===== src/rtl/mmio_pkg.sv =====
`default_nettype none
// ============================================================================
// Module      : mmio_pkg
// Description : Shared definitions for the mmio_responder peripheral:
//               register byte offsets, CTRL bit indices, timer state
//               encoding and the default window base address.
// Revision    : 1.0 - initial release
// ============================================================================
package mmio_pkg;

    // Default window base; the window is 64 bytes and must be 64-byte aligned.
    localparam logic [31:0] MMIO_BASE_ADDR_DEFAULT = 32'hFFFF_FFC0;

    // Register byte offsets inside the window.
    localparam logic [5:0] OFS_SCRATCH = 6'h00;
    localparam logic [5:0] OFS_CYCLE   = 6'h04;
    localparam logic [5:0] OFS_LOAD    = 6'h08;
    localparam logic [5:0] OFS_COUNT   = 6'h0C;
    localparam logic [5:0] OFS_CTRL    = 6'h10;
    localparam logic [5:0] OFS_STATUS  = 6'h14;

    // CTRL bit indices.
    localparam int CTRL_EN     = 0;
    localparam int CTRL_AUTO   = 1;
    localparam int CTRL_IRQ_EN = 2;

    // STATUS bit index.
    localparam int STATUS_EXPIRED = 0;

    // Timer state encoding.
    typedef enum logic [1:0] {
        TMR_IDLE = 2'd0,
        TMR_RUN  = 2'd1,
        TMR_DONE = 2'd2
    } tmr_state_e;

endpackage : mmio_pkg
`default_nettype wire


===== src/rtl/mmio_timer.sv =====
`default_nettype none
// ============================================================================
// Module      : mmio_timer
// Description : Countdown timer owned by mmio_responder. Holds the
//               IDLE/RUN/DONE state machine, the COUNT register and the
//               sticky expired flag.
// Ports       : clock    - clock, rising edge active
//               reset    - asynchronous active-low reset
//               load_val - reload value (LOAD register)
//               start    - CTRL written with en=1
//               stop     - CTRL written with en=0
//               auto     - CTRL.auto, reload on expiry instead of stopping
//               clr      - STATUS written with bit0=1
//               count    - current COUNT value
//               expired  - sticky expiry flag
// Revision    : 1.0 - initial release
// ============================================================================
module mmio_timer
    import mmio_pkg::*;
(
    input  logic        clock,
    input  logic        reset,
    input  logic [31:0] load_val,
    input  logic        start,
    input  logic        stop,
    input  logic        auto,
    input  logic        clr,
    output logic [31:0] count,
    output logic        expired
);

    localparam logic [1:0] c_ST_IDLE = TMR_IDLE;
    localparam logic [1:0] c_ST_RUN  = TMR_RUN;
    localparam logic [1:0] c_ST_DONE = TMR_DONE;

    logic [1:0]  r_state;
    logic [31:0] r_count;
    logic        r_expired;
    logic        w_expire;

    // A stop in the same cycle suppresses the expiry: the timer is leaving RUN.
    assign w_expire = (r_state == c_ST_RUN) && (r_count == 32'd0) && !stop;

    always_ff @(posedge clock or negedge reset) begin
        if (!reset) begin
            r_state   <= c_ST_IDLE;
            r_count   <= 32'd0;
            r_expired <= 1'b0;
        end else begin
            if (stop) begin
                // COUNT is frozen where it stands.
                r_state <= c_ST_IDLE;
            end else begin
                case (r_state)
                    c_ST_IDLE,
                    c_ST_DONE: begin
                        if (start) begin
                            r_count <= load_val;
                            r_state <= c_ST_RUN;
                        end
                    end
                    c_ST_RUN: begin
                        if (r_count == 32'd0) begin
                            if (auto) begin
                                r_count <= load_val;
                            end else begin
                                r_state <= c_ST_DONE;
                            end
                        end else begin
                            r_count <= r_count - 32'd1;
                        end
                    end
                    default: r_state <= c_ST_IDLE;
                endcase
            end

            // Expiry has priority over a software clear in the same cycle.
            if (w_expire) begin
                r_expired <= 1'b1;
            end else if (clr) begin
                r_expired <= 1'b0;
            end
        end
    end

    assign count   = r_count;
    assign expired = r_expired;

endmodule : mmio_timer
`default_nettype wire


===== src/rtl/mmio_responder.sv =====
`default_nettype none
// ============================================================================
// Module      : mmio_responder
// Description : Memory-mapped peripheral target on the CPU memory port.
//               Decodes a 64-byte window at BASE_ADDR holding SCRATCH,
//               a free-running CYCLE counter and a countdown timer
//               (LOAD/COUNT/CTRL/STATUS). Reads have one cycle of latency
//               like main memory; rd_hit tells the glue to select rdata.
// Ports       : clock  - clock, rising edge active
//               reset  - asynchronous active-low reset
//               addr   - byte address (addr[1:0] ignored)
//               wr     - write strobe
//               wdata  - store data, full word
//               rdata  - registered read data (0 on a miss)
//               rd_hit - registered: previous address was in the window
//               irq    - timer interrupt request
// Config      : MMIO_IRQ_EN - when defined, CTRL.irq_en is implemented and
//               irq = registered (expired & irq_en); otherwise irq is 0 and
//               CTRL bit2 is not writable.
// Revision    : 1.0 - initial release
// ============================================================================
module mmio_responder
    import mmio_pkg::*;
#(
    parameter logic [31:0] BASE_ADDR = MMIO_BASE_ADDR_DEFAULT
) (
    input  logic        clock,
    input  logic        reset,
    input  logic [31:0] addr,
    input  logic        wr,
    input  logic [31:0] wdata,
    output logic [31:0] rdata,
    output logic        rd_hit,
    output logic        irq
);

`ifdef MMIO_IRQ_EN
    localparam logic [2:0] c_CTRL_MASK = 3'b111;
`else
    localparam logic [2:0] c_CTRL_MASK = 3'b011;
`endif

    logic        w_hit;
    logic [5:0]  w_ofs;
    logic        w_wr;
    logic        w_wr_ctrl;
    logic        w_wr_status;
    logic        w_unused;
    logic [31:0] w_rdata_next;

    logic [31:0] r_scratch;
    logic [31:0] r_cycle;
    logic [31:0] r_load;
    logic [2:0]  r_ctrl;
    logic [31:0] r_rdata;
    logic        r_rd_hit;

    logic [31:0] w_count;
    logic        w_expired;

    // Word offset with the byte lane bits forced to zero.
    assign w_hit       = (addr[31:6] == BASE_ADDR[31:6]);
    assign w_ofs       = {addr[5:2], 2'b00};
    assign w_unused    = ^addr[1:0];
    assign w_wr        = wr & w_hit;
    assign w_wr_ctrl   = w_wr && (w_ofs == OFS_CTRL);
    assign w_wr_status = w_wr && (w_ofs == OFS_STATUS);

    always_ff @(posedge clock or negedge reset) begin
        if (!reset) begin
            r_scratch <= 32'd0;
            r_cycle   <= 32'd0;
            r_load    <= 32'd0;
            r_ctrl    <= 3'd0;
        end else begin
            r_cycle <= r_cycle + 32'd1;
            if (w_wr && (w_ofs == OFS_SCRATCH)) begin
                r_scratch <= wdata;
            end
            if (w_wr && (w_ofs == OFS_LOAD)) begin
                r_load <= wdata;
            end
            if (w_wr_ctrl) begin
                r_ctrl <= wdata[2:0] & c_CTRL_MASK;
            end
        end
    end

    mmio_timer u_timer (
        .clock    (clock),
        .reset    (reset),
        .load_val (r_load),
        .start    (w_wr_ctrl & wdata[CTRL_EN]),
        .stop     (w_wr_ctrl & ~wdata[CTRL_EN]),
        .auto     (r_ctrl[CTRL_AUTO]),
        .clr      (w_wr_status & wdata[STATUS_EXPIRED]),
        .count    (w_count),
        .expired  (w_expired)
    );

    // Read mux sees register values as they stand before the sampling edge,
    // so CYCLE reports the count at that edge.
    always_comb begin
        w_rdata_next = 32'd0;
        if (w_hit) begin
            case (w_ofs)
                OFS_SCRATCH: w_rdata_next = r_scratch;
                OFS_CYCLE:   w_rdata_next = r_cycle;
                OFS_LOAD:    w_rdata_next = r_load;
                OFS_COUNT:   w_rdata_next = w_count;
                OFS_CTRL:    w_rdata_next = {29'd0, r_ctrl};
                OFS_STATUS:  w_rdata_next = {31'd0, w_expired};
                default:     w_rdata_next = 32'd0;
            endcase
        end
    end

    always_ff @(posedge clock or negedge reset) begin
        if (!reset) begin
            r_rdata  <= 32'd0;
            r_rd_hit <= 1'b0;
        end else begin
            r_rdata  <= w_rdata_next;
            r_rd_hit <= w_hit;
        end
    end

    assign rdata  = r_rdata;
    assign rd_hit = r_rd_hit;

`ifdef MMIO_IRQ_EN
    logic r_irq;

    always_ff @(posedge clock or negedge reset) begin
        if (!reset) begin
            r_irq <= 1'b0;
        end else begin
            r_irq <= w_expired & r_ctrl[CTRL_IRQ_EN];
        end
    end

    assign irq = r_irq;
`else
    assign irq = 1'b0;
`endif

endmodule : mmio_responder
`default_nettype wire


===== config.mk =====
export PLATFORM = ihp-sg13g2
export DESIGN_NAME = mmio_responder
export DESIGN_NICKNAME = d
export VERILOG_FILES = /design/src/rtl/mmio_pkg.sv /design/src/rtl/mmio_timer.sv /design/src/rtl/mmio_responder.sv
export SDC_FILE = /design/constraint.sdc
export NUM_CORES = 1
export LEC_CHECK = 0
export BUFFER_PORTS_ARGS = -buffer_cell sg13g2_buf_1
export CORE_ASPECT_RATIO = 0.9
export CORE_MARGIN = 24
export CORE_UTILIZATION = 35
export CTS_CLUSTER_SIZE = 7
export DETAILED_ROUTE_END_ITERATION = 6
export PLACE_DENSITY = 0.64
export REMOVE_ABC_BUFFERS = 1
export SYNTH_ARGS = -nofsm -noshare
export SYNTH_HDL_FRONTEND = slang
export SYNTH_SLANG_ARGS = --single-unit

===== constraint.sdc =====
create_clock -name clock -period 2.3 [get_ports clock]
set_clock_uncertainty 0.2 [all_clocks]
set_input_delay 0.115 -clock clock [delete_from_list [all_inputs] [get_ports clock]]
set_output_delay 0.115 -clock clock [all_outputs]
set_load 0.02 [all_outputs]

==> results.txt, run 1 <==
The total overflow reported by the global router is 0, and the die boundary height is 240.8 µm. For this block, the initial DRC count from the detailed router was 308. The tools report the top-level I/O count as 101. The top achievable clock speed is 495.1 MHz, and the combined global-route utilization of all metal layers is 0.06192. For the initial core utilization, the log shows 0.3572. The run gives 50 as the number of rows created at floorplan. Buffers placed on the I/O ports in this run total 97.

Once the clock tree was built, the setup fixing pass inserted 0 buffers. In this run the remaining antenna-violating nets after routing total 0. The synthesized design spends more area on one cell type than any other, namely sg13g2_dfrbpq_1. The via count of the routed design was 6,053. In the synthesized netlist, the cells that appear most often are sg13g2_dfrbpq_1, sg13g2_mux2_1, sg13g2_nor2_1. The tools report the headroom to the max-slew limit as 0.8365. Entering global routing, the biggest net connects 17 pins.

After the last flow step, the layout net total stands at 1,043. The average via count per standard cell is 6.177, and the number of instances in the synthesized netlist is 740. The checks that failed: fanout limit.

TritonCTS built the clock tree. The worst setup path is launched from a register. The netlist uses 37 different library cells. The number of slew-limit violations in the final report is 0. Across the run, the number of max-cap violations was 0.

Leading cell type by number of instances after synthesis: sg13g2_dfrbpq_1. The run finished, with violations left. The final weighted congestion in routability-driven placement was 0.5757; the areal power density over the cells was 401.2 mW/mm². The run gives 0 as the number of remaining DRC errors. Maximum ir drop on the vdd rail: 3.668 mV. The floorplan step set the die width to 262.2 µm.

The tools report the die area as 0.06314 mm². In the post-synthesis netlist, the biggest area contributors are sg13g2_dfrbpq_1, sg13g2_mux2_1, sg13g2_o21ai_1. The total number of yosys warnings is 1, and the area added between synthesis and finish is 20.74%. The worst-case hold slack is 0.02227 ns, and the part of the cycle the worst path needs is 0.8781. The logs give 1.546 µW for the cell leakage power and 5 for the number of levels the H-tree was split into.

STA classifies the critical path endpoint as a register. The number of hold violations in the final report is 0. The average instance in the mapped netlist occupies 19.53 µm². For the finished layout, the period the worst path requires is 2.020 ns. For the worst setup path, the data required time is 2.36 ns. The clock-pin slew reported for the worst setup and hold paths after clock tree synthesis was 0.03 ns; the depth of the worst register-to-register path was 7. The number of antenna violations at the first check in global routing was 0; the proportion of netlist area held by the largest area contributor was 0.5627.

The synthesized netlist occupies a cell area of 0.01445 mm². Share of layout cells above drive strength 1: 0.07959. For the pin with the worst max-slew slack, the measured transition is 0.4099 ns. The first global-routing pass estimated 45.26 mm of wire. The number of iterations in the first detailed-routing pass came out at 4.

The number of gates resized after CTS was 0. For the arrival time of the worst setup path, the log shows 2.08 ns. Setup repair after global routing left no endpoint under its margin. Across the placement rows, the number of tap cells is 0. Number of global-route vias before repair: 6,548.

Setup slack on the worst reg-to-reg path comes out at 0.28 ns. The post-detailed-placement half-perimeter wirelength was 22.70 mm; the maximum fanout along the worst path was 6. The endpoint identified for the worst register-to-register timing path is r_cycle[24]$_DFF_PN0_.

The clock sink count came out at 166. Most common flop cell mapped by yosys: sg13g2_dfrbpq_1. Setup violations remaining at the end of the flow were counted as 0.

In this run, CTS created clock tree buffers numbering 49. The final routed wirelength across all metal layers was 29.50 mm. The worst register-to-register path begins at r_cycle[5]$_DFF_PN0_. The run gives 0 ns as the final-layout setup total negative slack. The wire length per cell after detailed routing is 30.10 µm, and the count of filler cells inserted in the layout is 2,409. The tools report the clock tree root buffer cell as sg13g2_buf_8.

Class of the worst hold path: primary input to asynchronous set/reset pin. The number of synthesized register bits came out at 166. For the worst-skew pair, the clock arrives at the later sink with an insertion delay of 0.38 ns. The part of the Yosys area used for sequential elements came out at 0.5627. The region available for standard cell placement spans 0.04046 mm².

The clock tree buffer depth was 3. Type of the setup path with the least slack: register to register. The run gives 1 as the number of max-fanout violations in the final report. The number of antenna diodes in the final layout is 0.
power breakdown:
part           internal (µW)  switching [µW]
sequential              3840          0.0247
clock                   2070             941
combinational           68.4            85.0
total                   5970            1030
kinds of logic (layout without fill, tap and decap cells):
kind of cell           after synthesis  after routing  synth area share
buffers and inverters              112            352           0.07131
XOR/XNOR                            31             31           0.03114
AND/OR/NAND/NOR                    194            194            0.1233
multiplexers                        69             69           0.08663
AO/OA/AOI/OAI                      167            167            0.1244
other                                1              1         0.0005022
flip-flops                         166            166            0.5627
stage by stage:
step	instances	setup WS, ns	area, µm²	utilization	total power [µW]
6_report	980	0.2803	17450	0.4313	7001
5_1_grt	980	0.1335	17450	0.4313	7171
4_1_cts	980	0.2713	17450	0.4313	7028
3_5_place_dp	887	0.2970	15290	0.3780	3982
3_3_place_gp	887	0.3109	15290	0.3780	3980
2_1_floorplan	687	-1.159	13770	-	3891
critical path, cell delays in order, from the launching register on:
cell and delay [ns]:
sg13g2_dfrbpq_1 0.25, sg13g2_nand4_1 0.24, sg13g2_or4_1 0.29, sg13g2_nor4_2 0.23, sg13g2_nand4_1 0.33, sg13g2_nor2_1 0.17
sg13g2_nand2_1 0.10, sg13g2_xnor2_1 0.10
placed cells by master (no fill, tap or decap), types with 6 or more instances in the layout:
cell type and instances:
sg13g2_a21oi_1 26, sg13g2_a221oi_1 32, sg13g2_a22oi_1 42, sg13g2_and2_1 19, sg13g2_buf_1 184, sg13g2_buf_16 16
sg13g2_buf_2 12, sg13g2_buf_8 35, sg13g2_dfrbpq_1 166, sg13g2_dlygate4sd3_1 38, sg13g2_inv_1 64, sg13g2_mux2_1 69
sg13g2_nand2_1 26, sg13g2_nand2b_1 6, sg13g2_nand3_1 21, sg13g2_nand4_1 19, sg13g2_nor2_1 61, sg13g2_nor3_1 12
sg13g2_nor4_1 8, sg13g2_o21ai_1 59, sg13g2_xnor2_1 22, sg13g2_xor2_1 9
registers in the layout, summed over array words and instances (netlist names):
| name | flops |
|---|---|
| u_timer.r_state | 2 |
| r_ctrl | 2 |
| r_cycle | 32 |
| r_load | 32 |
| u_timer.count | 32 |
| rdata | 32 |
| u_timer.expired | 1 |
| rd_hit | 1 |
| r_scratch | 32 |
routing by layer:
metal	wire [µm]	share of wire	global-route usage	vias up
Metal1	-	-	-	3239
Metal5	0	0	0	-
Metal2	14680	0.50	0.1393	2717
Metal4	460	0.016	0	0
Metal3	14360	0.49	0.1109	97
how the worst max path moves through the flow:
stage,cells past startpoint,startpoint,end
finish,7,r_cycle[5]$_DFF_PN0_,r_cycle[24]$_DFF_PN0_
global route,7,r_cycle[5]$_DFF_PN0_,r_cycle[24]$_DFF_PN0_
CTS,7,r_cycle[5]$_DFF_PN0_,r_cycle[24]$_DFF_PN0_
detailed placement,9,u_timer.count[11]$_DFFE_PN0P_,u_timer.count[24]$_DFFE_PN0P_
global placement,9,u_timer.count[11]$_DFFE_PN0P_,u_timer.count[24]$_DFFE_PN0P_
floorplan,3,addr[3],r_scratch[0]$_DFFE_PN0P_
repair_timing:
| item | 4_1_cts | 5_1_grt |
|---|---|---|
| setup endpoints to repair | 0 | 0 |
| hold buffers | 38 | 0 |
| endpoints found under the hold margin | 71 | 0 |
area by class of cell:
class	instances	area (µm²)	area share
flip-flops and latches	166	8132	0.4660
multi-input cells	461	5284	0.3028
inverters	59	350.2	0.02007
tie cells	1	7.258	0.0004159
repair buffers	238	2141	0.1227
clock inverters	6	32.66	0.001871
clock buffers	49	1504	0.08619
No activity file was read; power rests on OpenSTA's default activity.
==> run 2: changes to the inputs <==
- MAX_ROUTING_LAYER: unset -> Metal4
- PLACE_DENSITY: 0.64 -> 0.59
==> run 2 against run 1 <==
Net effect: the run still ends with fanout limit unresolved; fmax shrank 3.4%; die area is the same; critical path depth grew 4; hold slack gained 0.0055 ns; via count shrank 0.53%; total power grew 0.17%; wire length shrank 1.9%; core utilization grew 0.25 points; sequential power is essentially flat; first-iteration DRC count shrank 16%; largest cell class unchanged; highest routed layer unchanged; critical path type unchanged; sequential cell count is the same; clock power is essentially flat.
==> results.txt, run 2 (synthesis results as in run 1) <==
The number of levels the H-tree was split into was 5 (unchanged). The class of the worst hold path was primary input to register (was primary input to asynchronous set/reset pin). The logs give 0 (unchanged) for the number of remaining DRC errors and 478.1 MHz (was 495.1 MHz) for the top achievable clock speed. The arrival time of the worst setup path is 2.14 ns (was 2.08 ns).

The die area was 0.06314 mm² (unchanged); the number of nets at the end of the flow was 1,050 (was 1,043). The insertion delay to the later sink of the worst-skew pair is 0.37 ns (was 0.38 ns). The inserted tap cell count was 0 (unchanged); the number of global-route vias before repair was 6,723 (was 6,548). Count of filler cells inserted in the layout: 2,407 (was 2,409). The logs give 2.35 ns (was 2.36 ns) for the data required time at the worst endpoint and 0.01535 mm² (was 0.01529 mm²) for the placed standard-cell area. Final core utilization: 0.4338 (was 0.4313). TritonCTS built the clock tree. The maximum ir drop on the vdd rail came out at 4.489 mV (was 3.668 mV). The tools report the summed area of non-filler cells in the final layout as 0.01755 mm² (was 0.01745 mm²). The run gives 49 (unchanged) as the number of buffers added by the clock tree synthesis step. The largest net degree at the start of global routing came out at 17 (unchanged). The logs give 1037 µW (was 1026 µW) for the total net switching power and 45.58 mm (was 45.26 mm) for the first-pass GRT wire length.

The number of I/O port buffers is 97 (unchanged). The last element of the critical path is u_timer.count[8]$_DFFE_PN0P_ (was r_cycle[24]$_DFF_PN0_). The run gives 101 (unchanged) as the top-level I/O count. The tools report the number of inserted diodes as 0 (unchanged). The tools report the number of rows created at floorplan as 50 (unchanged). The run gives 1 (unchanged) as the number of max-fanout violations in the final report.

The tools report the total internal power as 5974 µW (was 5973 µW). Internal reg-to-reg setup slack: 0.21 ns (was 0.28 ns). The logs give 0.547 (was 0.548) for the sequential fraction of design power and 0.022 (about the same) for the logic gate share of total power.

The clock-pin slew reported for the worst setup and hold paths after clock tree synthesis is 0.03 ns (about the same). The tools report the source of the critical timing path as u_timer.count[19]$_DFFE_PN0P_ (was r_cycle[5]$_DFF_PN0_). The part of the cycle the worst path needs was 0.9094 (was 0.8781). Switching power share of the total: 0.1479 (was 0.1465). The tools report the post-cts sizing count as 0 (unchanged). Endpoint kind of the worst setup timing path: a register (unchanged).

The average via count per standard cell is 6.100 (was 6.177). The maximum fanout along the worst path was 8 (was 6); the die boundary height was 240.8 µm (unchanged). Reg-to-reg startpoint: u_timer.count[19]$_DFFE_PN0P_ (was r_cycle[5]$_DFF_PN0_). The share of layout cells above drive strength 1 is 0.08409 (was 0.07959). The number of hold violations in the final report came out at 0 (unchanged). The wire length per cell after detailed routing came out at 29.31 µm (was 30.10 µm). The worst-case hold slack is 0.02781 ns (was 0.02227 ns), and the area added between synthesis and finish is 21.43% (was 20.74%). For the count of max-cap constraint violations, the log shows 0 (unchanged). Type of the setup path with the least slack: register to register (unchanged). Highest-count cells in the layout ignoring fill and taps: sg13g2_buf_1, sg13g2_dfrbpq_1, sg13g2_mux2_1 (unchanged). Power share of the clock group: 0.431 (was 0.430). The leading cell type in the layout, fill and taps excluded was sg13g2_buf_1 (unchanged).

For the final routed wirelength across all metal layers, the log shows 28.93 mm (was 29.50 mm). Areal power density over the cells: 399.6 mW/mm² (was 401.2 mW/mm²). Failing checks: fanout limit (unchanged).

The run finished, with violations left. Number of antenna violations at the first check in global routing: 0 (unchanged). Width of the chip: 262.2 µm (unchanged). The initial core utilization is 0.3572 (unchanged), and the via count of the routed design is 6,021 (was 6,053).

The clock sink count was 166 (unchanged). Setup repair after global routing left no endpoint under its margin. The violation count after the first detailed-routing iteration is 260 (was 308).

The final weighted congestion in routability-driven placement was 0.7117 (was 0.5757). The run gives 0 (unchanged) as the number of endpoints failing setup at the final stage. The run gives 0.8679 (was 0.8365) as the headroom to the max-slew limit. The clock tree root buffer cell is sg13g2_buf_8 (unchanged). The number of slew-limit violations in the final report is 0 (unchanged), and the combined global-route utilization of all metal layers is 0.08573 (was 0.06192). The reg-to-reg critical path endpoint is u_timer.count[8]$_DFFE_PN0P_ (was r_cycle[24]$_DFF_PN0_). The shortest clock period the worst path allows after layout works out to 2.092 ns (was 2.020 ns). The run gives 0.04046 mm² (unchanged) as the floorplan core area.

The slew at the pin closest to its max-slew limit was 0.3313 ns (was 0.4099 ns). Startpoint type of the worst setup path: a register (unchanged). The tools report the number of iterations in the first detailed-routing pass as 4 (unchanged).

The cell leakage power is 1.542 µW (was 1.546 µW), and the final antenna-violating net count is 0 (unchanged). The depth of the worst register-to-register path works out to 11 (was 7). The total overflow reported by the global router was 0 (unchanged); the final-layout setup total negative slack was 0 ns (unchanged). The clock tree buffer depth came out at 3 (unchanged).

The post-detailed-placement half-perimeter wirelength was 22.45 mm (was 22.70 mm).
-- run 2: critical path, stage by stage (launching register included) --
cell,delay (ns)
sg13g2_dfrbpq_1,0.21
sg13g2_nor3_1,0.23
sg13g2_nand4_1,0.16
sg13g2_buf_2,0.12
sg13g2_nor4_2,0.09
sg13g2_buf_1,0.15
sg13g2_a21o_1,0.12
sg13g2_a21o_2,0.23
sg13g2_buf_2,0.13
sg13g2_buf_1,0.17
sg13g2_a21o_1,0.12
sg13g2_a22oi_1,0.05
-- run 2: worst min path at each step --
stage / startpoint / endpoint / cells after the start
after floorplan: reset / r_ctrl[0]$_DFFE_PN0P_ / 0
final: addr[2] / rdata[1]$_DFF_PN0_ / 5
after global placement: u_timer.expired$_DFFE_PN0P_ / u_timer.expired$_DFFE_PN0P_ / 2
after CTS: addr[2] / rdata[1]$_DFF_PN0_ / 5
after detailed placement: u_timer.expired$_DFFE_PN0P_ / u_timer.expired$_DFFE_PN0P_ / 2
after global routing: addr[2] / rdata[1]$_DFF_PN0_ / 5
-- run 2: layer usage --
layer   up-vias  part of all wire  global-route usage  routed length, µm
Metal1     3256                 -                   -                  -
Metal3       73              0.49              0.1121              14120
Metal5        -                 0                   -                  0
Metal2     2692              0.50              0.1375              14500
Metal4        0             0.011           0.0004108                304
-- run 2: final cells by class --
cell class | count | area, µm² | share of cell area
clock buffers | 49 | 1504 | 0.08570
clock inverters | 6 | 32.66 | 0.001861
inverters | 59 | 350.2 | 0.01995
multi-input cells | 461 | 5284 | 0.3010
flip-flops and latches | 166 | 8132 | 0.4634
tie cells | 1 | 7.258 | 0.0004135
repair buffers | 245 | 2241 | 0.1277
-- run 2: power by group through the flow --
stage | clock network [µW] | logic [µW] | registers [µW]
floorplan | 0 | 20.9 | 3870
global placement | 0 | 114 | 3870
detailed placement | 0 | 115 | 3870
CTS | 3060 | 156 | 3830
global route | 3180 | 171 | 3830
finish | 3020 | 153 | 3840
-- run 2: metrics by stage --
step / setup WS (ns) / power, µW / cells
2_1_floorplan: -1.159 / 3891 / 687
3_3_place_gp: 0.3244 / 3981 / 890
3_5_place_dp: 0.2113 / 3982 / 891
4_1_cts: 0.1990 / 7047 / 986
5_1_grt: 0.03147 / 7187 / 987
6_report: 0.2083 / 7013 / 987
-- run 2: timing repair --
item	CTS	global route
setup buffers	0	1
hold buffers	40	0
setup endpoints to repair	0	2
endpoints found under the hold margin	70	0
==> run 3: changes to the inputs <==
- clock period: 2.3 -> 2.1 ns (I/O delays scaled with it)
==> run 3 against run 2 <==
Net effect: the run still ends with fanout limit unresolved; core utilization rose by 0.10 points; setup slack got worse by 0.037 ns; clock-buffer cell count did not move; design area rose by 0.24%; combinational power rose by 10%; register-to-register slack got worse by 0.04 ns; hold slack improved by 0.0065 ns; via count barely moved; critical path depth fell by 1; wire length rose by 0.80%; die area did not move.
==> results.txt, run 3 (synthesis results as in run 1) <==
For the number of global-route vias before repair, the log shows 6,653 (was 6,723). The leading cell type in the layout, fill and taps excluded is sg13g2_buf_1 (unchanged). Highest-count cells in the layout ignoring fill and taps: sg13g2_buf_1, sg13g2_dfrbpq_1, sg13g2_mux2_1 (unchanged).

The insertion delay to the later sink of the worst-skew pair is 0.38 ns (was 0.37 ns), and the final routed wirelength across all metal layers is 29.16 mm (was 28.93 mm). Number of levels the H-tree was split into: 5 (unchanged). The width of the chip was 262.2 µm (unchanged). Clock tree root buffer cell: sg13g2_buf_8 (unchanged). The maximum ir drop on the vdd rail was 4.829 mV (was 4.489 mV); the initial core utilization was 0.3572 (unchanged). The logs give 50 (unchanged) for the number of rows created at floorplan and 0.8666 (was 0.8679) for the headroom to the max-slew limit. TritonCTS built the clock tree.

The final instance count without filler cells came out at 996 (was 987). The average via count per standard cell is 6.046 (was 6.100). The clock sink count was 166 (unchanged); the post-cts sizing count was 0 (unchanged).

The tools report the number of iterations in the first detailed-routing pass as 4 (unchanged). The setup slack after layout is 0.1714 ns (was 0.2083 ns), and the count of max-cap constraint violations is 0 (unchanged). The number of endpoints failing setup at the final stage was 0 (unchanged); the areal power density over the cells was 436.1 mW/mm² (was 399.6 mW/mm²). The run gives 0.08554 (was 0.08573) as the combined global-route utilization of all metal layers. The tools report the reg-to-reg critical path endpoint as u_timer.count[26]$_DFFE_PN0P_ (was u_timer.count[8]$_DFFE_PN0P_). Class of the worst hold path: primary input to register (unchanged). The logs give 0 (unchanged) for the number of remaining DRC errors and 344 µm (was 304 µm) for the detailed-routed wire length on Metal4. The logs give 1.97 ns (was 2.14 ns) for the arrival time of the worst setup path and 899 (was 891) for the placed cell count. The tools report the clock tree buffer depth as 3 (unchanged). The tools report the violation count after the first detailed-routing iteration as 271 (was 260). The number of antenna violations at the first check in global routing is 0 (unchanged), and the maximum fanout along the worst path is 8 (unchanged).

The Metal3 layer wire length in the routed design came out at 14.27 mm (was 14.12 mm). The area added between synthesis and finish was 21.72% (was 21.43%); the number of max-fanout violations in the final report was 1 (unchanged). The number of I/O port buffers works out to 97 (unchanged). The floorplan core area came out at 0.04046 mm² (unchanged). The tools report the routed length on Metal2 as 14.55 mm (was 14.50 mm). The post-detailed-placement half-perimeter wirelength is 22.43 mm (was 22.45 mm). The number of hold violations in the final report is 0 (unchanged). The largest net degree at the start of global routing is 17 (unchanged), and the wire length per cell after detailed routing is 29.28 µm (was 29.31 µm). The tools report the final weighted congestion in routability-driven placement as 0.7114 (was 0.7117).

The tools report the cell leakage power as 1.540 µW (was 1.542 µW). The part of the cycle the worst path needs is 0.9184 (was 0.9094). Failing checks: fanout limit (unchanged). The shortest clock period the worst path allows after layout was 1.929 ns (was 2.092 ns). Final antenna-violating net count: 0 (unchanged). The slew at the pin closest to its max-slew limit was 0.3344 ns (was 0.3313 ns). The endpoint kind of the worst setup timing path was a register (unchanged). Depth of the worst register-to-register path: 10 (was 11).

Setup repair after global routing left no endpoint under its margin. The number of buffers added by the clock tree synthesis step came out at 49 (unchanged). The flow ran to the end, but the final reports show violations. Top-level I/O count: 101 (unchanged).

The top achievable clock speed is 518.5 MHz (was 478.1 MHz). Die boundary height: 240.8 µm (unchanged). Clock-pin slew reported for the worst setup and hold paths after clock tree synthesis: 0.03 ns (about the same). For the inserted tap cell count, the log shows 0 (unchanged). The reg-to-reg startpoint was u_timer.count[19]$_DFFE_PN0P_ (unchanged).

The data required time at the worst endpoint came out at 2.14 ns (was 2.35 ns). The source of the critical timing path was u_timer.count[19]$_DFFE_PN0P_ (unchanged). The share of layout cells above drive strength 1 was 0.08434 (was 0.08409). The type of the setup path with the least slack is register to register (unchanged). The first-pass GRT wire length is 45.14 mm (was 45.58 mm). The pre-CTS setup slack came out at 0.1619 ns (was 0.2113 ns).

The tools report the worst-case hold slack as 0.03428 ns (was 0.02781 ns). The number of slew-limit violations in the final report was 0 (unchanged); the final-layout setup total negative slack was 0 ns (unchanged). The logs give 0 (unchanged) for the total overflow reported by the global router and 0.06314 mm² (unchanged) for the die area.

For the via count of the routed design, the log shows 6,022 (was 6,021). For the number of inserted diodes, the log shows 0 (unchanged). The run gives 1,059 (was 1,050) as the number of nets at the end of the flow. The tools report the internal reg-to-reg setup slack as 0.17 ns (was 0.21 ns). Startpoint type of the worst setup path: a register (unchanged). The last element of the critical path was u_timer.count[26]$_DFFE_PN0P_ (was u_timer.count[8]$_DFFE_PN0P_).
-- run 3: cell types whose count changed in the layout (fill, tap and decap cells not counted) --
cell,before,now
sg13g2_buf_1,184,193
sg13g2_dlygate4sd3_1,40,39
sg13g2_buf_4,6,3
sg13g2_buf_2,13,17
-- run 3: layout make-up --
type,instances,area (µm²)
clock inverter,6,32.66
inverter,59,350.2
timing repair buffer,254,2283
fill,2408,22870
tie,1,7.258
multi-input combinational,461,5284
sequential,166,8132
clock buffer,49,1504
-- run 3: repair_timing --
action,4_1_cts,5_1_grt
setup buffers,0,3
endpoints found under the hold margin,70,0
hold buffers,39,0
setup endpoints to repair,0,18
-- run 3: worst max-delay path, cell delays in order, from the launching register on --
cell	delay, ns
sg13g2_dfrbpq_1	0.22
sg13g2_nor3_1	0.24
sg13g2_nand4_1	0.24
sg13g2_nor4_2	0.15
sg13g2_buf_2	0.13
sg13g2_a21o_1	0.11
sg13g2_a21o_2	0.12
sg13g2_buf_2	0.13
sg13g2_buf_2	0.15
sg13g2_a21oi_1	0.05
sg13g2_o21ai_1	0.08
-- run 3: per-stage QoR --
stage	util	instance area (µm²)	power (µW)
CTS	0.4342	17570	7715
detailed placement	0.3805	15400	4363
global placement	0.3805	15400	4361
global route	0.4348	17590	7867
finish	0.4348	17590	7673
floorplan	-	13770	4261
-- run 3: worst min-delay path by stage --
stage	startpoint	cells after the start	end	slack, ns
final	addr[28]	6	rdata[12]$_DFF_PN0_	0.03
after global routing	addr[29]	6	r_ctrl[1]$_DFFE_PN0P_	0.06
after CTS	addr[28]	6	r_ctrl[1]$_DFFE_PN0P_	0.03
after detailed placement	r_cycle[31]$_DFF_PN0_	1	r_cycle[31]$_DFF_PN0_	0.08
after global placement	u_timer.expired$_DFFE_PN0P_	2	u_timer.expired$_DFFE_PN0P_	0.08
after floorplan	reset	0	r_ctrl[0]$_DFFE_PN0P_	0.002
-- run 3: layer usage --
layer,track usage,vias to the layer above,share of wire
Metal5,-,-,0
Metal2,0.1375,2701,0.50
Metal1,-,3276,-
Metal3,0.1109,45,0.49
Metal4,0.001232,0,0.012
-- run 3: report_power, final --
| part | internal, µW | switching, µW | total [µW] |
|---|---|---|---|
| registers | 4200 | 0.0250 | 4200 |
| clock network | 2270 | 1030 | 3300 |
| logic | 76.1 | 92.7 | 169 |
